File: config.mk
export PLATFORM = ihp-sg13g2
export DESIGN_NAME = tcm_ber_meter
export DESIGN_NICKNAME = d
export VERILOG_FILES = /design/src/rtl/tcm_ber_meter_pkg.sv /design/src/rtl/tcm_ber_meter_prbs.sv /design/src/rtl/tcm_ber_meter.sv
export SDC_FILE = /design/constraint.sdc
export NUM_CORES = 1
export LEC_CHECK = 0
export BUFFER_PORTS_ARGS = -buffer_cell sg13g2_buf_1
export CELL_PAD_IN_SITES_DETAIL_PLACEMENT = 0
export CELL_PAD_IN_SITES_GLOBAL_PLACEMENT = 1
export CORE_UTILIZATION = 42
export DETAILED_ROUTE_END_ITERATION = 8
export HOLD_SLACK_MARGIN = 0.02
export PLACE_DENSITY = 0.87
export RECOVER_POWER = 50
export SLEW_MARGIN = 20
export SYNTH_ARGS = -nofsm -noshare
export SYNTH_HDL_FRONTEND = slang
export SYNTH_HIERARCHICAL = 1
export SYNTH_SLANG_ARGS = --single-unit
export TNS_END_PERCENT = 20
File: constraint.sdc
create_clock -name iclk -period 2.5 [get_ports iclk]
set_input_delay 0.5 -clock iclk [delete_from_list [all_inputs] [get_ports iclk]]
set_output_delay 0.5 -clock iclk [all_outputs]
set_load 0.03 [all_outputs]
File: src/rtl/tcm_ber_meter_pkg.sv
// Shared TCM types for the BER meter: PRBS definition, window FSM states,
// and the word popcount helper.
package tcm_ber_meter_pkg;

  localparam int unsigned PRBS_DEG = 23;
  localparam int unsigned PRBS_TAP = 18;
  localparam logic [PRBS_DEG-1:0] PRBS_SEED_DEF = 23'h7FFFFF;

  // Every code rate compares at least this many bits per word
  localparam int unsigned BASE_BITS = 8;

  typedef enum logic [1:0] {
    ST_IDLE,
    ST_WAIT_SOP,
    ST_IN_PKT,
    ST_DONE
  } ber_state_t;

  function automatic logic [4:0] popcount16(input logic [15:0] v);
    logic [4:0] c;
    c = '0;
    for (int unsigned i = 0; i < 16; i++) begin
      c = c + 5'(v[i]);
    end
    return c;
  endfunction

endpackage

File: src/rtl/tcm_ber_meter_prbs.sv
// Word-parallel PRBS x^23+x^18+1: oword carries the next pDAT_W sequence bits,
// first bit in the LSB.
module tcm_prbs_word
  import tcm_ber_meter_pkg::*;
#(
  parameter int unsigned         pDAT_W = 11,
  parameter logic [PRBS_DEG-1:0] pSEED  = PRBS_SEED_DEF
) (
  input  logic              iclk,
  input  logic              ireset,
  input  logic              iclkena,
  input  logic              ireload,
  input  logic              iadvance,
  output logic [pDAT_W-1:0] oword
);

  logic [PRBS_DEG-1:0] lfsr_q, lfsr_d;
  logic [PRBS_DEG-1:0] base, walk;
  logic                nb;

  // A reload takes effect on the same word, so the seed feeds the word logic directly
  always_comb begin
    base  = ireload ? pSEED : lfsr_q;
    walk  = base;
    oword = '0;
    nb    = 1'b0;
    for (int unsigned i = 0; i < pDAT_W; i++) begin
      nb       = walk[PRBS_DEG-1] ^ walk[PRBS_TAP-1];
      oword[i] = nb;
      walk     = {walk[PRBS_DEG-2:0], nb};
    end
    lfsr_d = iadvance ? walk : base;
  end

  always_ff @(posedge iclk) begin
    if (ireset) begin
      lfsr_q <= pSEED;
    end else if (iclkena) begin
      lfsr_q <= lfsr_d;
    end
  end

endmodule

File: src/rtl/tcm_ber_meter.sv
// Bit/frame error meter for a TCM decoder output: compares decoded words to the
// reference PRBS over a window of packets with saturating counters.
module tcm_ber_meter
  import tcm_ber_meter_pkg::*;
#(
  parameter int unsigned         pDAT_W = 11,
  parameter int unsigned         pCNT_W = 40,
  parameter int unsigned         pPKT_W = 16,
  parameter logic [PRBS_DEG-1:0] pSEED  = PRBS_SEED_DEF
) (
  input  logic              iclk,
  input  logic              ireset,
  input  logic              iclkena,
  input  logic [1:0]        icode,
  input  logic              istart,
  input  logic [pPKT_W-1:0] inpkt,
  input  logic              isop,
  input  logic              ival,
  input  logic              ieop,
  input  logic [pDAT_W-1:0] idat,
  output logic              obusy,
  output logic              odone,
  output logic [pCNT_W-1:0] obit_cnt,
  output logic [pCNT_W-1:0] obiterr,
  output logic [pPKT_W-1:0] opkt_cnt,
  output logic [pPKT_W-1:0] ofrm_err,
  output logic [pPKT_W-1:0] opkt_lost,
  output logic              osat
);

  ber_state_t        st_q, st_d;
  logic [1:0]        code_q;
  logic [pPKT_W-1:0] npkt_q, seen_q, seen_nxt;
  logic              acc, sop_acc, eop_acc, lost, last, reload;

  logic [1:0]        word_code;
  logic [3:0]        word_bits;
  logic [pDAT_W-1:0] ref_word, mask;
  logic [15:0]       diff;

  logic              s1_val_q, s1_sop_q, s1_eop_q, s1_lost_q, s1_last_q;
  logic [4:0]        s1_err_q;
  logic [3:0]        s1_nbits_q;

  logic [pCNT_W-1:0] bit_q, err_q;
  logic [pPKT_W-1:0] pkt_q, frm_q, lost_q;
  logic              sat_q, busy_q, done_q, pkt_err_q;

  logic [pCNT_W:0]   bit_sum, err_sum;
  logic [pPKT_W:0]   pkt_sum, frm_sum, lost_sum;
  logic              pkt_err_now, ovf;

  tcm_prbs_word #(
    .pDAT_W (pDAT_W),
    .pSEED  (pSEED)
  ) u_prbs (
    .iclk     (iclk),
    .ireset   (ireset),
    .iclkena  (iclkena),
    .ireload  (reload),
    .iadvance (acc),
    .oword    (ref_word)
  );

  always_comb begin
    st_d     = st_q;
    acc      = 1'b0;
    sop_acc  = 1'b0;
    eop_acc  = 1'b0;
    lost     = 1'b0;
    last     = 1'b0;
    reload   = 1'b0;
    seen_nxt = seen_q + pPKT_W'(1);
    if (istart) begin
      st_d = ST_WAIT_SOP;
    end else if (ival) begin
      case (st_q)
        ST_WAIT_SOP, ST_IN_PKT: begin
          if (isop || st_q == ST_IN_PKT) begin
            acc     = 1'b1;
            sop_acc = isop;
            lost    = isop && (st_q == ST_IN_PKT);
            reload  = isop;
            st_d    = ST_IN_PKT;
            if (ieop) begin
              eop_acc = 1'b1;
              last    = (npkt_q != '0) && (seen_nxt == npkt_q);
              st_d    = last ? ST_DONE : ST_WAIT_SOP;
            end
          end
        end
        default: ;
      endcase
    end
  end

  // A start-of-packet word is compared at the code rate it carries itself
  always_comb begin
    word_code = sop_acc ? icode : code_q;
    word_bits = 4'(BASE_BITS) + {2'b00, word_code};
    mask      = '0;
    for (int unsigned i = 0; i < pDAT_W; i++) begin
      mask[i] = (i < {28'd0, word_bits});
    end
    diff = 16'((idat ^ ref_word) & mask);
  end

  always_ff @(posedge iclk) begin
    if (ireset) begin
      st_q   <= ST_IDLE;
      code_q <= '0;
      npkt_q <= '0;
      seen_q <= '0;
    end else if (iclkena) begin
      st_q <= st_d;
      if (istart) begin
        npkt_q <= inpkt;
        seen_q <= '0;
      end else if (eop_acc) begin
        seen_q <= seen_nxt;
      end
      if (sop_acc) code_q <= icode;
    end
  end

  always_ff @(posedge iclk) begin
    if (ireset) begin
      s1_val_q   <= 1'b0;
      s1_sop_q   <= 1'b0;
      s1_eop_q   <= 1'b0;
      s1_lost_q  <= 1'b0;
      s1_last_q  <= 1'b0;
      s1_err_q   <= '0;
      s1_nbits_q <= '0;
    end else if (iclkena) begin
      s1_val_q   <= acc;
      s1_sop_q   <= sop_acc;
      s1_eop_q   <= eop_acc;
      s1_lost_q  <= lost;
      s1_last_q  <= last;
      s1_err_q   <= popcount16(diff);
      s1_nbits_q <= word_bits;
    end
  end

  always_comb begin
    bit_sum     = {1'b0, bit_q} + (pCNT_W+1)'(s1_nbits_q);
    err_sum     = {1'b0, err_q} + (pCNT_W+1)'(s1_err_q);
    pkt_sum     = {1'b0, pkt_q} + (pPKT_W+1)'(1);
    frm_sum     = {1'b0, frm_q} + (pPKT_W+1)'(1);
    lost_sum    = {1'b0, lost_q} + (pPKT_W+1)'(1);
    pkt_err_now = (s1_sop_q ? 1'b0 : pkt_err_q) | (s1_err_q != '0);
    ovf = bit_sum[pCNT_W] | err_sum[pCNT_W] | (s1_lost_q & lost_sum[pPKT_W]) |
          (s1_eop_q & (pkt_sum[pPKT_W] | (pkt_err_now & frm_sum[pPKT_W])));
  end

  always_ff @(posedge iclk) begin
    if (ireset) begin
      bit_q     <= '0;
      err_q     <= '0;
      pkt_q     <= '0;
      frm_q     <= '0;
      lost_q    <= '0;
      sat_q     <= 1'b0;
      busy_q    <= 1'b0;
      done_q    <= 1'b0;
      pkt_err_q <= 1'b0;
    end else if (iclkena) begin
      if (istart) begin
        bit_q     <= '0;
        err_q     <= '0;
        pkt_q     <= '0;
        frm_q     <= '0;
        lost_q    <= '0;
        sat_q     <= 1'b0;
        busy_q    <= 1'b1;
        done_q    <= 1'b0;
        pkt_err_q <= 1'b0;
      end else begin
        done_q <= 1'b0;
        if (s1_val_q) begin
          bit_q     <= bit_sum[pCNT_W] ? '1 : bit_sum[pCNT_W-1:0];
          err_q     <= err_sum[pCNT_W] ? '1 : err_sum[pCNT_W-1:0];
          pkt_err_q <= s1_eop_q ? 1'b0 : pkt_err_now;
          if (s1_lost_q) lost_q <= lost_sum[pPKT_W] ? '1 : lost_sum[pPKT_W-1:0];
          if (s1_eop_q) begin
            pkt_q <= pkt_sum[pPKT_W] ? '1 : pkt_sum[pPKT_W-1:0];
            if (pkt_err_now) frm_q <= frm_sum[pPKT_W] ? '1 : frm_sum[pPKT_W-1:0];
          end
          if (s1_last_q) begin
            done_q <= 1'b1;
            busy_q <= 1'b0;
          end
          if (ovf) sat_q <= 1'b1;
        end
      end
    end
  end

  assign obusy     = busy_q;
  assign odone     = done_q;
  assign obit_cnt  = bit_q;
  assign obiterr   = err_q;
  assign opkt_cnt  = pkt_q;
  assign ofrm_err  = frm_q;
  assign opkt_lost = lost_q;
  assign osat      = sat_q;

endmodule
* After elaboration in Yosys (flattened, before gate mapping) *
Cells that the tools add are included.

operators by class
  reduce and logical (&&, ||, !) cells = 25
  bitwise logic cells = 21
  muxes and demuxes = 65
  equality and inequality tests = 3
  add/sub/neg operators = 22
  magnitude comparators = 11

operator list
  cell                   count
  $mux 16                15
  $mux 40                6
  $add 16x1->17 const B  3
  $mux 23                2
  $add 40x4->41          1
  $add 40x5->41          1
  $mux 1                 35
  $add 5x1->5            6
  $add 5x1->5 const B    5
  $reduce_bool 2->1      10
  $add 16x1->16 const B  1
  $eq 16x16->1           1
  $lt 3x4->1 const A     4
  $reduce_bool 16->1     1
  $mux 2                 7
  $lt 4x4->1 const A     3
  $reduce_and 3->1       4
  $and 11x11->11         1
  $xor 1x1->1            11
  $xor 11x11->11         1
  $lt 1x4->1 const A     2
  $lt 2x4->1 const A     2
  $reduce_and 4->1       2
  $reduce_and 2->1       3
  other kinds (13)       20

storage, ports and cells
  bits in registers = 205

* Longest topological paths before layout *
Gate-level depths: netlist of the first run.

  word-level depth = 25
  gate-level depth with buffers = 18

* Hierarchy *
Netlist of the first run, hierarchy kept.

modules (own cells, without submodules)
  module         sequential area each (um^2)  area each (um^2)  cells each  instances
  tcm_ber_meter  8720.0                       21065.5           1526        1
  tcm_prbs_word  1126.7                       2040.8            127         1

* Least setup slack after synthesis of the first run *
Ideal clock, no wire load.

  path type = in2reg
  start point = input istart
  end point = register s1_err_q[2]
  arrival = 2.533 ns
  slack = -0.171 ns
  stages on the path = 16
  path through = buf_16 nand3b_1 buf_4 nor2_1 buf_1 nand2b_1 inv_1 xnor2_1 xnor2_1 xnor2_1 xor2_1 xnor2_1 nand4_1 nand3_1 and4_1 a221oi_1

between the ends
  elaborated cells between the ends (all ways) = 43
  classes of those cells = 16 x add/sub; 11 x order compare; 3 x mux; 13 x bitwise

RTL lines
  what                        RTL line                  text
  from (decl)                 tcm_ber_meter.sv:15       input logic istart,
  $mux 1                      tcm_ber_meter.sv:74       if (istart) begin
  net reload                  tcm_ber_meter.sv:34       logic acc, sop_acc, eop_acc, lost, last, reload;
  $mux 23                     tcm_ber_meter_prbs.sv:23  base = ireload ? pSEED : lfsr_q;
  $xor 1x1->1                 tcm_ber_meter_prbs.sv:28  nb = walk[PRBS_DEG-1] ^ walk[PRBS_TAP-1];
  net ref_word[3]             tcm_ber_meter.sv:38       logic [pDAT_W-1:0] ref_word, mask;
  $xor 11x11->11              tcm_ber_meter.sv:105      diff = 16'((idat ^ ref_word) & mask);
  $and 11x11->11              tcm_ber_meter.sv:105
  $add 3x1->4                 tcm_ber_meter_pkg.sv:23   c = c + 5'(v[i]);
  $add 4x1->5                 tcm_ber_meter_pkg.sv:23
  $add 5x1->5 (11 in series)  tcm_ber_meter_pkg.sv:23
  to (signal assigned)        tcm_ber_meter.sv:141      s1_err_q <= popcount16(diff);
  to (decl)                   tcm_ber_meter.sv:42       logic [4:0] s1_err_q;

The timed path passes the listed nets, and every way through them passes these cells.
A chain may end at the register's enable or synchronous reset.

* Worst setup path after layout of the first run *
  start point = input istart
  end point = register s1_err_q[1]

between the ends
  elaborated cells between the ends (all ways) = 43
  classes of those cells = 16 x add/sub; 11 x order compare; 3 x mux; 13 x bitwise

RTL lines
  what                       RTL line
  $mux 1                     tcm_ber_meter.sv:74
  net reload                 tcm_ber_meter.sv:34
  $mux 23                    tcm_ber_meter_prbs.sv:23
  $xor 1x1->1                tcm_ber_meter_prbs.sv:28
  net ref_word[10]           tcm_ber_meter.sv:38
  $xor 11x11->11             tcm_ber_meter.sv:105
  $and 11x11->11             tcm_ber_meter.sv:105
  $add 5x1->5 (6 in series)  tcm_ber_meter_pkg.sv:23

The timed path passes the listed nets, and every way through them passes these cells.

==> impl_metrics.py, run 1 <==
metrics = {
    "drt": {
        "wirelength_um": 51080,
        "num_vias": 12323,
        "avgViaCountPerCell": 6.038,
        "ant_nets": 0,
        "post-route-drc-count": 0,
        "drtIter0Drc": 791,
        "top_layer": "Metal4",
        "detail_route.first_pass.iterations": 5,
        "wire_per_inst_um": 25.03,
        "wl_metal3_um": 22050,
        "wl_metal2_um": 27010,
        "wl_metal4_um": 2020,
    },
    "grt": {
        "grt_usage": 0.09081,
        "overflow": 0,
        "antenna_found_initial": 0,
        "grt_pass1_vias": 12212,
        "grt_pass1_wl_um": 80730,
        "grt_max_degree": 9,
    },
    "clocking": {
        "cts_setup_buffers": 0,
        "ctsLongestPathBuffers": 3,
        "ctsHoldBuffers": 0,
        "clkSlewWorstSetupHoldPaths_ns": 0.03,
        "cts_buffers": 31,
        "cts_sinks": 201,
        "cts_resized": 0,
        "h-tree-depth": 2,
        "clock_latency_ns": 0.31,
        "cts_tree": "done",
        "root_buffer": "buf_8",
    },
    "place": {
        "io_buffers": 166,
        "dp_hpwl_um": 39780,
        "placed_cells": 2006,
        "place.gp.congestion": 0.4938,
    },
    "run_status": {
        "status": "finished, final reports clean",
    },
    "layout": {
        "drive_gt1_frac": 0.02450,
        "diodes": 0,
        "syn_to_final_growth_pct": 16.53,
        "post-route-util": 0.4986,
        "fin_cells": 2041,
        "fin_nets": 2075,
    },
    "logic_synthesis": {
        "synth.distinct_cells": 35,
        "synth_top_cell_by_area": "dfrbpq_1",
        "synth-seq-area-share": 0.4261,
        "synth_top_flop_cell": "dfrbpq_1",
        "synth_top_area_frac": 0.4261,
        "synthCells": 1653,
        "synth_area_um2": 23110,
        "synth-seq-cells": 201,
        "synth.avg_cell_area_um2": 13.98,
        "ys_warn_count": 4,
        "netlist_top_cells_area": "dfrbpq_1 (43%), o21ai_1 (9.0%), a21oi_1 (7.9%)",
    },
    "setup_path": {
        "crit_type": "primary input to flop",
        "timing.rr.start": "st_q[0]",
        "crit_chain": "buf_1 > nand3b_1 > nor2_2 > buf_1 > buf_1 > nand2b_1 > inv_1 > xnor2_1 > a21oi_2 > xor2_1 > xnor2_1 > buf_1 > nand3_1 > nand4_1 > or3_1 > nand3_1",
        "crit_start": "istart",
        "reg2reg_to": "s1_err_q[1]",
        "critPathMaxStageDelay_ns": 0.26,
        "cp-endpoint": "s1_err_q[1]",
        "reg2reg_depth": 15,
        "required_ns": 2.68,
        "crit_path_start_kind": "primary input",
        "path_max_fanout": 8,
        "endpoint_kind": "flop",
        "arrival_ns": 2.46,
        "r2r_slack_ns": 0.23,
        "crit_slowest_cell": "xor2_1",
        "cpMostUsedCell": "buf_1",
    },
    "pwr": {
        "p_comb_frac": 0.046,
        "power_leakage_nw": 1785,
        "power_frac_clock": 0.374,
        "p_switching_w": 0.001237,
        "seqPwrFrac": 0.580,
        "peakVddDrop_uv": 5283,
        "p_int_w": 0.006271,
        "power-per-cell-area_nw_per_um2": 278.9,
        "swShare": 0.1647,
    },
    "floorplan": {
        "std_cell_rows": 61,
        "coreArea_um2": 54010,
        "initial_core_util": 0.4278,
        "die_area_um2": 72660,
        "num_tap_cells": 0,
        "die_height_um": 269.6,
        "ioPinCount": 167,
        "die_w_um": 269.6,
    },
    "sta": {
        "fmax_ghz": 0.4391,
        "finalClockSkew_ns": 0.007686,
        "drv_fanout": 0,
        "slew_viol_final": 0,
        "post-route-min-period_ns": 2.277,
        "maxSlewHeadroom": 0.7973,
        "timing.final.hold_violations": 0,
        "setup_viol": 0,
        "worst_pin_slew_ns": 0.5082,
        "rsz0062_at_grt": "no",
        "fin_crit_sh": 0.9109,
    },
    "flow_run": {
        "cap_violations": 0,
    },
    "min_path": {
        "hold_class": "flop to flop",
    },
}
Yosys cell counts (23+ instances only):
| library cell | count |
|---|---|
| xnor2_1 | 38 |
| o21ai_1 | 229 |
| nand3_1 | 54 |
| dfrbpq_1 | 201 |
| nor2b_1 | 34 |
| nand2_1 | 152 |
| nand2b_1 | 49 |
| nand4_1 | 28 |
| nor2_1 | 148 |
| a21oi_1 | 201 |
| xor2_1 | 23 |
| inv_1 | 79 |
| buf_1 | 134 |
| nor3_1 | 37 |
| a22oi_1 | 50 |
| and2_1 | 43 |
power by group through the flow:
stage | Sequential [W] | Combinational (W) | Clock, W
2_1_floorplan | 0.00438 | 0.000256 | 0
3_3_place_gp | 0.00439 | 0.000335 | 0
3_5_place_dp | 0.00439 | 0.000342 | 0
4_1_cts | 0.00435 | 0.000344 | 0.00285
5_1_grt | 0.00435 | 0.000393 | 0.00297
6_report | 0.00435 | 0.000348 | 0.00281
cells by family after synthesis:
family                 Yosys count  synth area share
AND/OR/NAND/NOR                635            0.2441
AO/OA/AOI/OAI                  504            0.2064
buffers and inverters          241           0.07735
flip-flops                     201            0.4261
XOR/XNOR                        61           0.03832
multiplexers                     9          0.007067
other                            2         0.0006282
sequential cells by signal, indices dropped and copies added, names as in the netlist, 4 cells and up:
signal         cells
opkt_cnt          16
opkt_lost         16
npkt_q            16
s1_err_q           4
obit_cnt          40
u_prbs/lfsr_q     23
ofrm_err          16
seen_q            16
obiterr           40
worst max-delay path: cells and delay by family:
kind | cells | cell delay, ns
compound gates | 1 | 0.13
xor+xnor | 3 | 0.54
buf+inv | 5 | 0.52
simple gates | 7 | 0.77
per-stage QoR:
stage               area [um^2]  hold WS, ns  total power (W)  setup WS (ns)  setup TNS, ns
floorplan                 24570       0.2642         0.004638       -0.02047       -0.02047
global placement          25500       0.2903         0.004725        0.05864              0
detailed placement        25500       0.2813         0.004734       -0.03711       -0.06321
CTS                       26940       0.3052         0.007543         0.2840              0
global route              26930       0.3343         0.007717        0.01454              0
finish                    26930       0.3011         0.007510         0.2228              0
layer usage:
| metal | global-route usage | up-vias |
|---|---|---|
| Metal1 | - | 6407 |
| Metal2 | 0.2308 | 5609 |
| Metal3 | 0.1389 | 307 |
| Metal4 | 0.003011 | 0 |
| Metal5 | 0 | - |
worst min path at each step:
stage / to / startpoint / cells after the start / slack [ns]
after global placement: opkt_cnt[15] / opkt_cnt[15] / 2 / 0.29
final: u_prbs/lfsr_q[3] / u_prbs/lfsr_q[3] / 2 / 0.30
after detailed placement: u_prbs/lfsr_q[3] / u_prbs/lfsr_q[3] / 2 / 0.28
after global routing: npkt_q[5] / inpkt[5] / 3 / 0.33
after CTS: u_prbs/lfsr_q[3] / u_prbs/lfsr_q[3] / 2 / 0.31
after floorplan: u_prbs/lfsr_q[0] / u_prbs/lfsr_q[0] / 2 / 0.26
area by class of cell:
cell class              instances  area, um^2
multi-input cells            1209       11450
repair buffers                316        2301
flip-flops and latches        201        9847
tie cells                     201        1459
clock buffers                  34        1433
inverters                      79       430.0
clock inverters                 1       5.443
fillers                      3257       27080
placed cells by master (no fill, tap or decap), types with 2 or more instances in the layout:
cell type	count
buf_16	29
nor3_1	37
mux2_1	9
a221oi_1	9
a21oi_1	201
dfrbpq_1	201
o21ai_1	229
and2_1	43
or3_1	5
xnor2_1	38
or4_1	2
nor3_2	5
a22oi_1	50
nand2b_1	49
xor2_1	23
buf_2	4
a21oi_2	3
a21o_1	12
nand3_1	54
nor2b_1	34
nor2_1	147
and3_1	20
or2_1	3
buf_8	5
nand2_1	152
and4_1	21
tiehi	201
inv_1	80
nor4_2	2
buf_1	312
nor4_1	18
nand4_1	28
nand3b_1	13
Power figures use the tool's default switching activity.
==> inputs of run 2 (changes only) <==
--- a/config.mk
+++ b/config.mk
@@ -8,11 +8,13 @@
 export BUFFER_PORTS_ARGS = -buffer_cell sg13g2_buf_1
 export CELL_PAD_IN_SITES_DETAIL_PLACEMENT = 0
 export CELL_PAD_IN_SITES_GLOBAL_PLACEMENT = 1
+export CORE_MARGIN = 20
 export CORE_UTILIZATION = 42
 export DETAILED_ROUTE_END_ITERATION = 8
 export HOLD_SLACK_MARGIN = 0.02
 export PLACE_DENSITY = 0.87
 export RECOVER_POWER = 50
+export REMOVE_ABC_BUFFERS = 1
 export SLEW_MARGIN = 20
 export SYNTH_ARGS = -nofsm -noshare
 export SYNTH_HDL_FRONTEND = slang
==> run 2 against run 1 <==
Power about the same; global-route usage decreased by 0.52 points; hold slack got worse by 0.0048 ns; cell area rose by 0.15%; critical endpoint unchanged; largest cell class unchanged; maximum frequency decreased by 1.7%; register-to-register slack worse by 0.04 ns; critical path type unchanged.
==> impl_metrics.py, run 2 (synthesis gave the netlist of run 1 again) <==
metrics = {
    "clocking": {
        "cts_buffers": 31,
        "ctsLongestPathBuffers": 3,
        "h-tree-depth": 2,
        "root_buffer": "buf_8",
        "cts_resized": 0,
        "cts_sinks": 201,
        "clock_latency_ns": 0.30,
        "clkSlewWorstSetupHoldPaths_ns": 0.03,
        "ctsHoldBuffers": 0,
        "cts_tree": "done",
    },
    "setup_path": {
        "required_ns": 2.67,
        "endpoint_kind": "flop",
        "arrival_ns": 2.49,
        "crit_slowest_cell": "xnor2_1",
        "path_buf_inv": 3,
        "cpMostUsedCell": "xnor2_1",
        "critPathTopFamily": "simple AND/OR/NAND/NOR gates",
        "crit_chain": "buf_1 > nand3b_1 > nor2_1 > nand2b_1 > inv_1 > xnor2_1 > xnor2_1 > xnor2_1 > xnor2_1 > buf_1 > nand3b_1 > and3_1 > or3_1 > or3_1 > nand3_1",
        "path_max_fanout": 6,
        "critPathMaxStageDelay_ns": 0.21,
        "crit_type": "primary input to flop",
        "crit_path_start_kind": "primary input",
    },
    "sta": {
        "rsz0062_at_grt": "yes",
        "setup_viol": 0,
        "worst_pin_slew_ns": 0.5251,
        "fmax_ghz": 0.4316,
        "slew_viol_final": 0,
        "drv_fanout": 0,
        "finalClockSkew_ns": 0.008516,
        "fin_crit_sh": 0.9267,
        "maxSlewHeadroom": 0.7906,
        "post-route-min-period_ns": 2.317,
        "timing.final.hold_violations": 0,
        "fin_ws_ns": 0.1832,
    },
    "place": {
        "pre_cts_ws_ns": -0.09767,
        "place.gp.congestion": 0.5599,
        "dp_hpwl_um": 39820,
        "io_buffers": 166,
    },
    "drt": {
        "detail_route.first_pass.iterations": 5,
        "avgViaCountPerCell": 6.003,
        "num_vias": 12270,
        "drtIter0Drc": 681,
        "wire_per_inst_um": 24.87,
        "post-route-drc-count": 0,
        "wirelength_um": 50840,
        "ant_nets": 0,
    },
    "layout": {
        "regArea_um2": 9847,
        "mostFrequentLayoutCells": "buf_1 (311), o21ai_1 (229), a21oi_1 (201), dfrbpq_1 (201), tiehi (201)",
        "fillers": 3223,
        "diodes": 0,
        "multi_input_area_um2": 11460,
        "final_common_cell": "buf_1",
        "syn_to_final_growth_pct": 16.71,
        "drive_gt1_frac": 0.02642,
        "post-route-util": 0.4993,
        "fin_nets": 2078,
    },
    "flow_run": {
        "cap_violations": 0,
    },
    "floorplan": {
        "die_w_um": 274.6,
        "die_height_um": 274.6,
        "initial_core_util": 0.4278,
        "die_area_um2": 75380,
        "ioPinCount": 167,
        "std_cell_rows": 61,
        "num_tap_cells": 0,
        "coreArea_um2": 54010,
    },
    "min_path": {
        "hold_class": "flop to flop",
    },
    "pwr": {
        "power-per-cell-area_nw_per_um2": 278.4,
        "peakVddDrop_uv": 7920,
        "power_leakage_nw": 1792,
    },
    "grt": {
        "grt_pass1_wl_um": 79300,
        "overflow": 0,
        "antenna_found_initial": 0,
        "grt_pass1_vias": 11809,
        "grt_usage": 0.08558,
        "grt_max_degree": 9,
    },
    "run_status": {
        "status": "finished, final reports clean",
    },
}
## run 2: final timing paths
path                     from               end  slack, ns  cells past startpoint
max                    istart       s1_err_q[1]       0.18                     15
min          u_prbs/lfsr_q[1]  u_prbs/lfsr_q[1]       0.30                      2
max reg2reg           st_q[0]       s1_err_q[1]       0.19                     14
min reg2reg  u_prbs/lfsr_q[1]  u_prbs/lfsr_q[1]       0.30                      2
## run 2: area by class of cell
cell class / count / share of cell area
flip-flops and latches: 201 / 0.3651
multi-input cells: 1209 / 0.4249
tie cells: 201 / 0.05409
inverters: 79 / 0.01594
clock inverters: 1 / 0.0002018
clock buffers: 34 / 0.05315
repair buffers: 319 / 0.08659
## run 2: repair_timing
action / CTS / global route
setup buffers: 0 / 3
setup endpoints to repair: 0 / 2
endpoints found under the hold margin: 0 / 0
## run 2: power by group
group | total [W] | switching (W) | internal (W)
combinational | 0.000353 | 0.000235 | 0.000118
clock | 0.00280 | 0.000975 | 0.00182
sequential | 0.00435 | 0.0000204 | 0.00433
total | 0.00751 | 0.00123 | 0.00627
## run 2: per-stage QoR
step           hold slack (ns)  cells  setup TNS, ns  instance area (um^2)  power, W
2_1_floorplan           0.2642   1690         -64.74                 23200  0.004603
3_3_place_gp            0.2962   2006              0                 25510  0.004728
4_1_cts                 0.2971   2041              0                 26950  0.007539
6_report                0.2964   2044              0                 26970  0.007507
5_1_grt                 0.3116   2044      -0.009778                 26970  0.007705
3_5_place_dp            0.2835   2006        -0.2399                 25510  0.004737
## run 2: worst register-to-register path: cells and delay by family, from the launching register on
family | cells | stage delay [ns]
buf+inv | 2 | 0.24
flops | 1 | 0.21
xor+xnor | 5 | 0.86
simple gates | 7 | 0.88
## run 2: per-layer routing
layer	track usage	vias up	wire, um	part of all wire
Metal1	-	6396	-	-
Metal2	0.2184	5557	27030	0.53
Metal3	0.1327	312	22010	0.43
Metal4	0.0001136	5	1765	0.035
Metal5	0	-	31	0.00061
==> inputs of run 3 (changes only) <==
--- a/config.mk
+++ b/config.mk
@@ -6,10 +6,8 @@
 export NUM_CORES = 1
 export LEC_CHECK = 0
 export BUFFER_PORTS_ARGS = -buffer_cell sg13g2_buf_1
-export CELL_PAD_IN_SITES_DETAIL_PLACEMENT = 0
-export CELL_PAD_IN_SITES_GLOBAL_PLACEMENT = 1
 export CORE_MARGIN = 20
-export CORE_UTILIZATION = 42
+export CORE_UTILIZATION = 54
 export DETAILED_ROUTE_END_ITERATION = 8
 export HOLD_SLACK_MARGIN = 0.02
 export PLACE_DENSITY = 0.87
==> run 3 against run 2 <==
Count of clock-buffer cells in the layout stayed put; clock power barely moved; critical path depth down 1; power about the same; final cell count down 0.49%; combinational power about the same; wire length fell by 0.60%; highest routed layer unchanged; core utilization is 14 points higher; flip-flop and latch count stayed put; sequential share of layout area is 0.11 points higher; non-clock buffer count fell by 10; critical path type unchanged.
==> impl_metrics.py, run 3 (synthesis gave the netlist of run 1 again) <==
metrics = {
    "pwr": {
        "power_frac_clock": 0.372,
        "power-per-cell-area_nw_per_um2": 279.0,
        "p_comb_frac": 0.047,
        "seqPwrFrac": 0.580,
        "power_leakage_nw": 1076,
        "p_int_w": 0.006275,
        "swShare": 0.1633,
        "peakVddDrop_uv": 13530,
        "p_switching_w": 0.001225,
    },
    "run_status": {
        "status": "finished, final reports clean",
    },
    "min_path": {
        "hp-start": "u_prbs/lfsr_q[2]",
        "hold_class": "flop to flop",
    },
    "place": {
        "pre_cts_ws_ns": -0.06378,
        "placed_area_um2": 25430,
        "io_buffers": 166,
        "placed_cells": 1996,
        "dp_hpwl_um": 39810,
        "place.gp.congestion": 0.5236,
    },
    "setup_path": {
        "endpoint_kind": "flop",
        "crit_start": "istart",
        "crit_type": "primary input to flop",
        "required_ns": 2.67,
        "crit_chain": "buf_1 > nand3b_1 > nor2_1 > buf_1 > nand2b_1 > inv_1 > xnor2_1 > xnor2_1 > xor2_1 > a21oi_1 > xnor2_1 > nand3_1 > and4_1 > a221oi_1",
        "critPathMaxStageDelay_ns": 0.31,
        "crit_slowest_cell": "xor2_1",
        "timing.rr.start": "st_q[0]",
        "arrival_ns": 2.50,
        "path_buf_inv": 3,
        "path_max_fanout": 7,
        "critPathTopFamily": "XOR/XNOR gates",
        "cpMostUsedCell": "xnor2_1",
        "crit_path_start_kind": "primary input",
    },
    "layout": {
        "fillers": 2186,
        "fin_cells": 2034,
        "fin_nets": 2068,
        "syn_to_final_growth_pct": 16.36,
        "diodes": 0,
        "final_common_cell": "buf_1",
        "post-route-util": 0.6382,
        "drive_gt1_frac": 0.02409,
        "mostFrequentLayoutCells": "buf_1 (305), o21ai_1 (229), a21oi_1 (201), dfrbpq_1 (201), tiehi (201)",
        "fin_area_um2": 26890,
    },
    "sta": {
        "post-route-min-period_ns": 2.334,
        "slew_viol_final": 0,
        "fmax_ghz": 0.4285,
        "fin_hold_ws_ns": 0.2949,
        "fin_crit_sh": 0.9336,
        "setup_viol": 0,
        "finalClockSkew_ns": 0.005335,
        "worst_pin_slew_ns": 0.4702,
        "fin_ws_ns": 0.1660,
        "drv_fanout": 0,
        "maxSlewHeadroom": 0.8125,
        "timing.final.hold_violations": 0,
    },
    "drt": {
        "drtIter0Drc": 965,
        "avgViaCountPerCell": 6.265,
        "post-route-drc-count": 0,
        "ant_nets": 0,
        "wire_per_inst_um": 24.84,
        "wirelength_um": 50530,
        "detail_route.first_pass.iterations": 5,
        "num_vias": 12742,
    },
    "floorplan": {
        "die_height_um": 246.9,
        "die_area_um2": 60940,
        "std_cell_rows": 54,
        "die_w_um": 246.9,
        "initial_core_util": 0.5485,
        "ioPinCount": 167,
        "num_tap_cells": 0,
        "coreArea_um2": 42130,
    },
    "grt": {
        "overflow": 0,
        "grt_pass1_wl_um": 79420,
        "antenna_found_initial": 0,
        "grt_usage": 0.1066,
        "grt_max_degree": 9,
        "grt_pass1_vias": 11791,
    },
    "clocking": {
        "cts_tree": "done",
        "cts_buffers": 31,
        "cts_sinks": 201,
        "root_buffer": "buf_8",
        "h-tree-depth": 2,
        "ctsHoldBuffers": 0,
        "clock_latency_ns": 0.30,
        "ctsLongestPathBuffers": 3,
        "clkSlewWorstSetupHoldPaths_ns": 0.03,
    },
    "flow_run": {
        "cap_violations": 0,
    },
}
[run 3: cell count changes in the layout (fill, tap and decap cells not counted)]
cell and delta:
buf_1 -6, buf_2 -4, buf_4 -1, buf_8 +1
nor4_1 +1, nor4_2 -1
[run 3: path summary, 6_finish.rpt]
check | endpoint | slack (ns) | cells past startpoint
min | u_prbs/lfsr_q[2] | 0.29 | 2
min reg2reg | u_prbs/lfsr_q[2] | 0.29 | 2
max reg2reg | s1_err_q[2] | 0.17 | 13
max | s1_err_q[2] | 0.17 | 14
[run 3: final cells by class]
type	instances	area, um^2	area share
clock inverters	1	5.443	0.0002024
tie cells	201	1459	0.05425
repair buffers	309	2264	0.08422
flip-flops and latches	201	9847	0.3662
inverters	79	430.0	0.01599
multi-input cells	1209	11450	0.4258
clock buffers	34	1433	0.05331
[run 3: worst min-delay path: stages, from the launching register on]
cell and delay [ns]:
dfrbpq_1 0.18, inv_1 0.03, a22oi_1 0.05
[run 3: power by group through the flow]
stage / Combinational [W] / Sequential [W] / Clock, W
floorplan: 0.000219 / 0.00438 / 0
global placement: 0.000323 / 0.00439 / 0
detailed placement: 0.000336 / 0.00439 / 0
CTS: 0.000337 / 0.00435 / 0.00281
global route: 0.000398 / 0.00435 / 0.00292
finish: 0.000355 / 0.00435 / 0.00279
[run 3: repair_timing]
action                                 in CTS  in global routing
gates resized for setup                     0                  0
setup endpoints to repair                   0                  2
setup buffers                               0                  3
endpoints found under the hold margin       0                  0
[run 3: per-stage QoR]
step                      TNS [ns]  power [W]
after floorplan             -64.74   0.004603
after CTS                        0   0.007497
after global placement           0   0.004712
final                            0   0.007501
after detailed placement   -0.1269   0.004726
after global routing      -0.03686   0.007669
[run 3: metal layers]
metal | wire length [um] | global-route usage | vias up
Metal1 | - | - | 6394
Metal2 | 27030 | 0.2929 | 5751
Metal3 | 20380 | 0.1479 | 587
Metal4 | 3085 | 0.001925 | 10
Metal5 | 30 | 0 | -
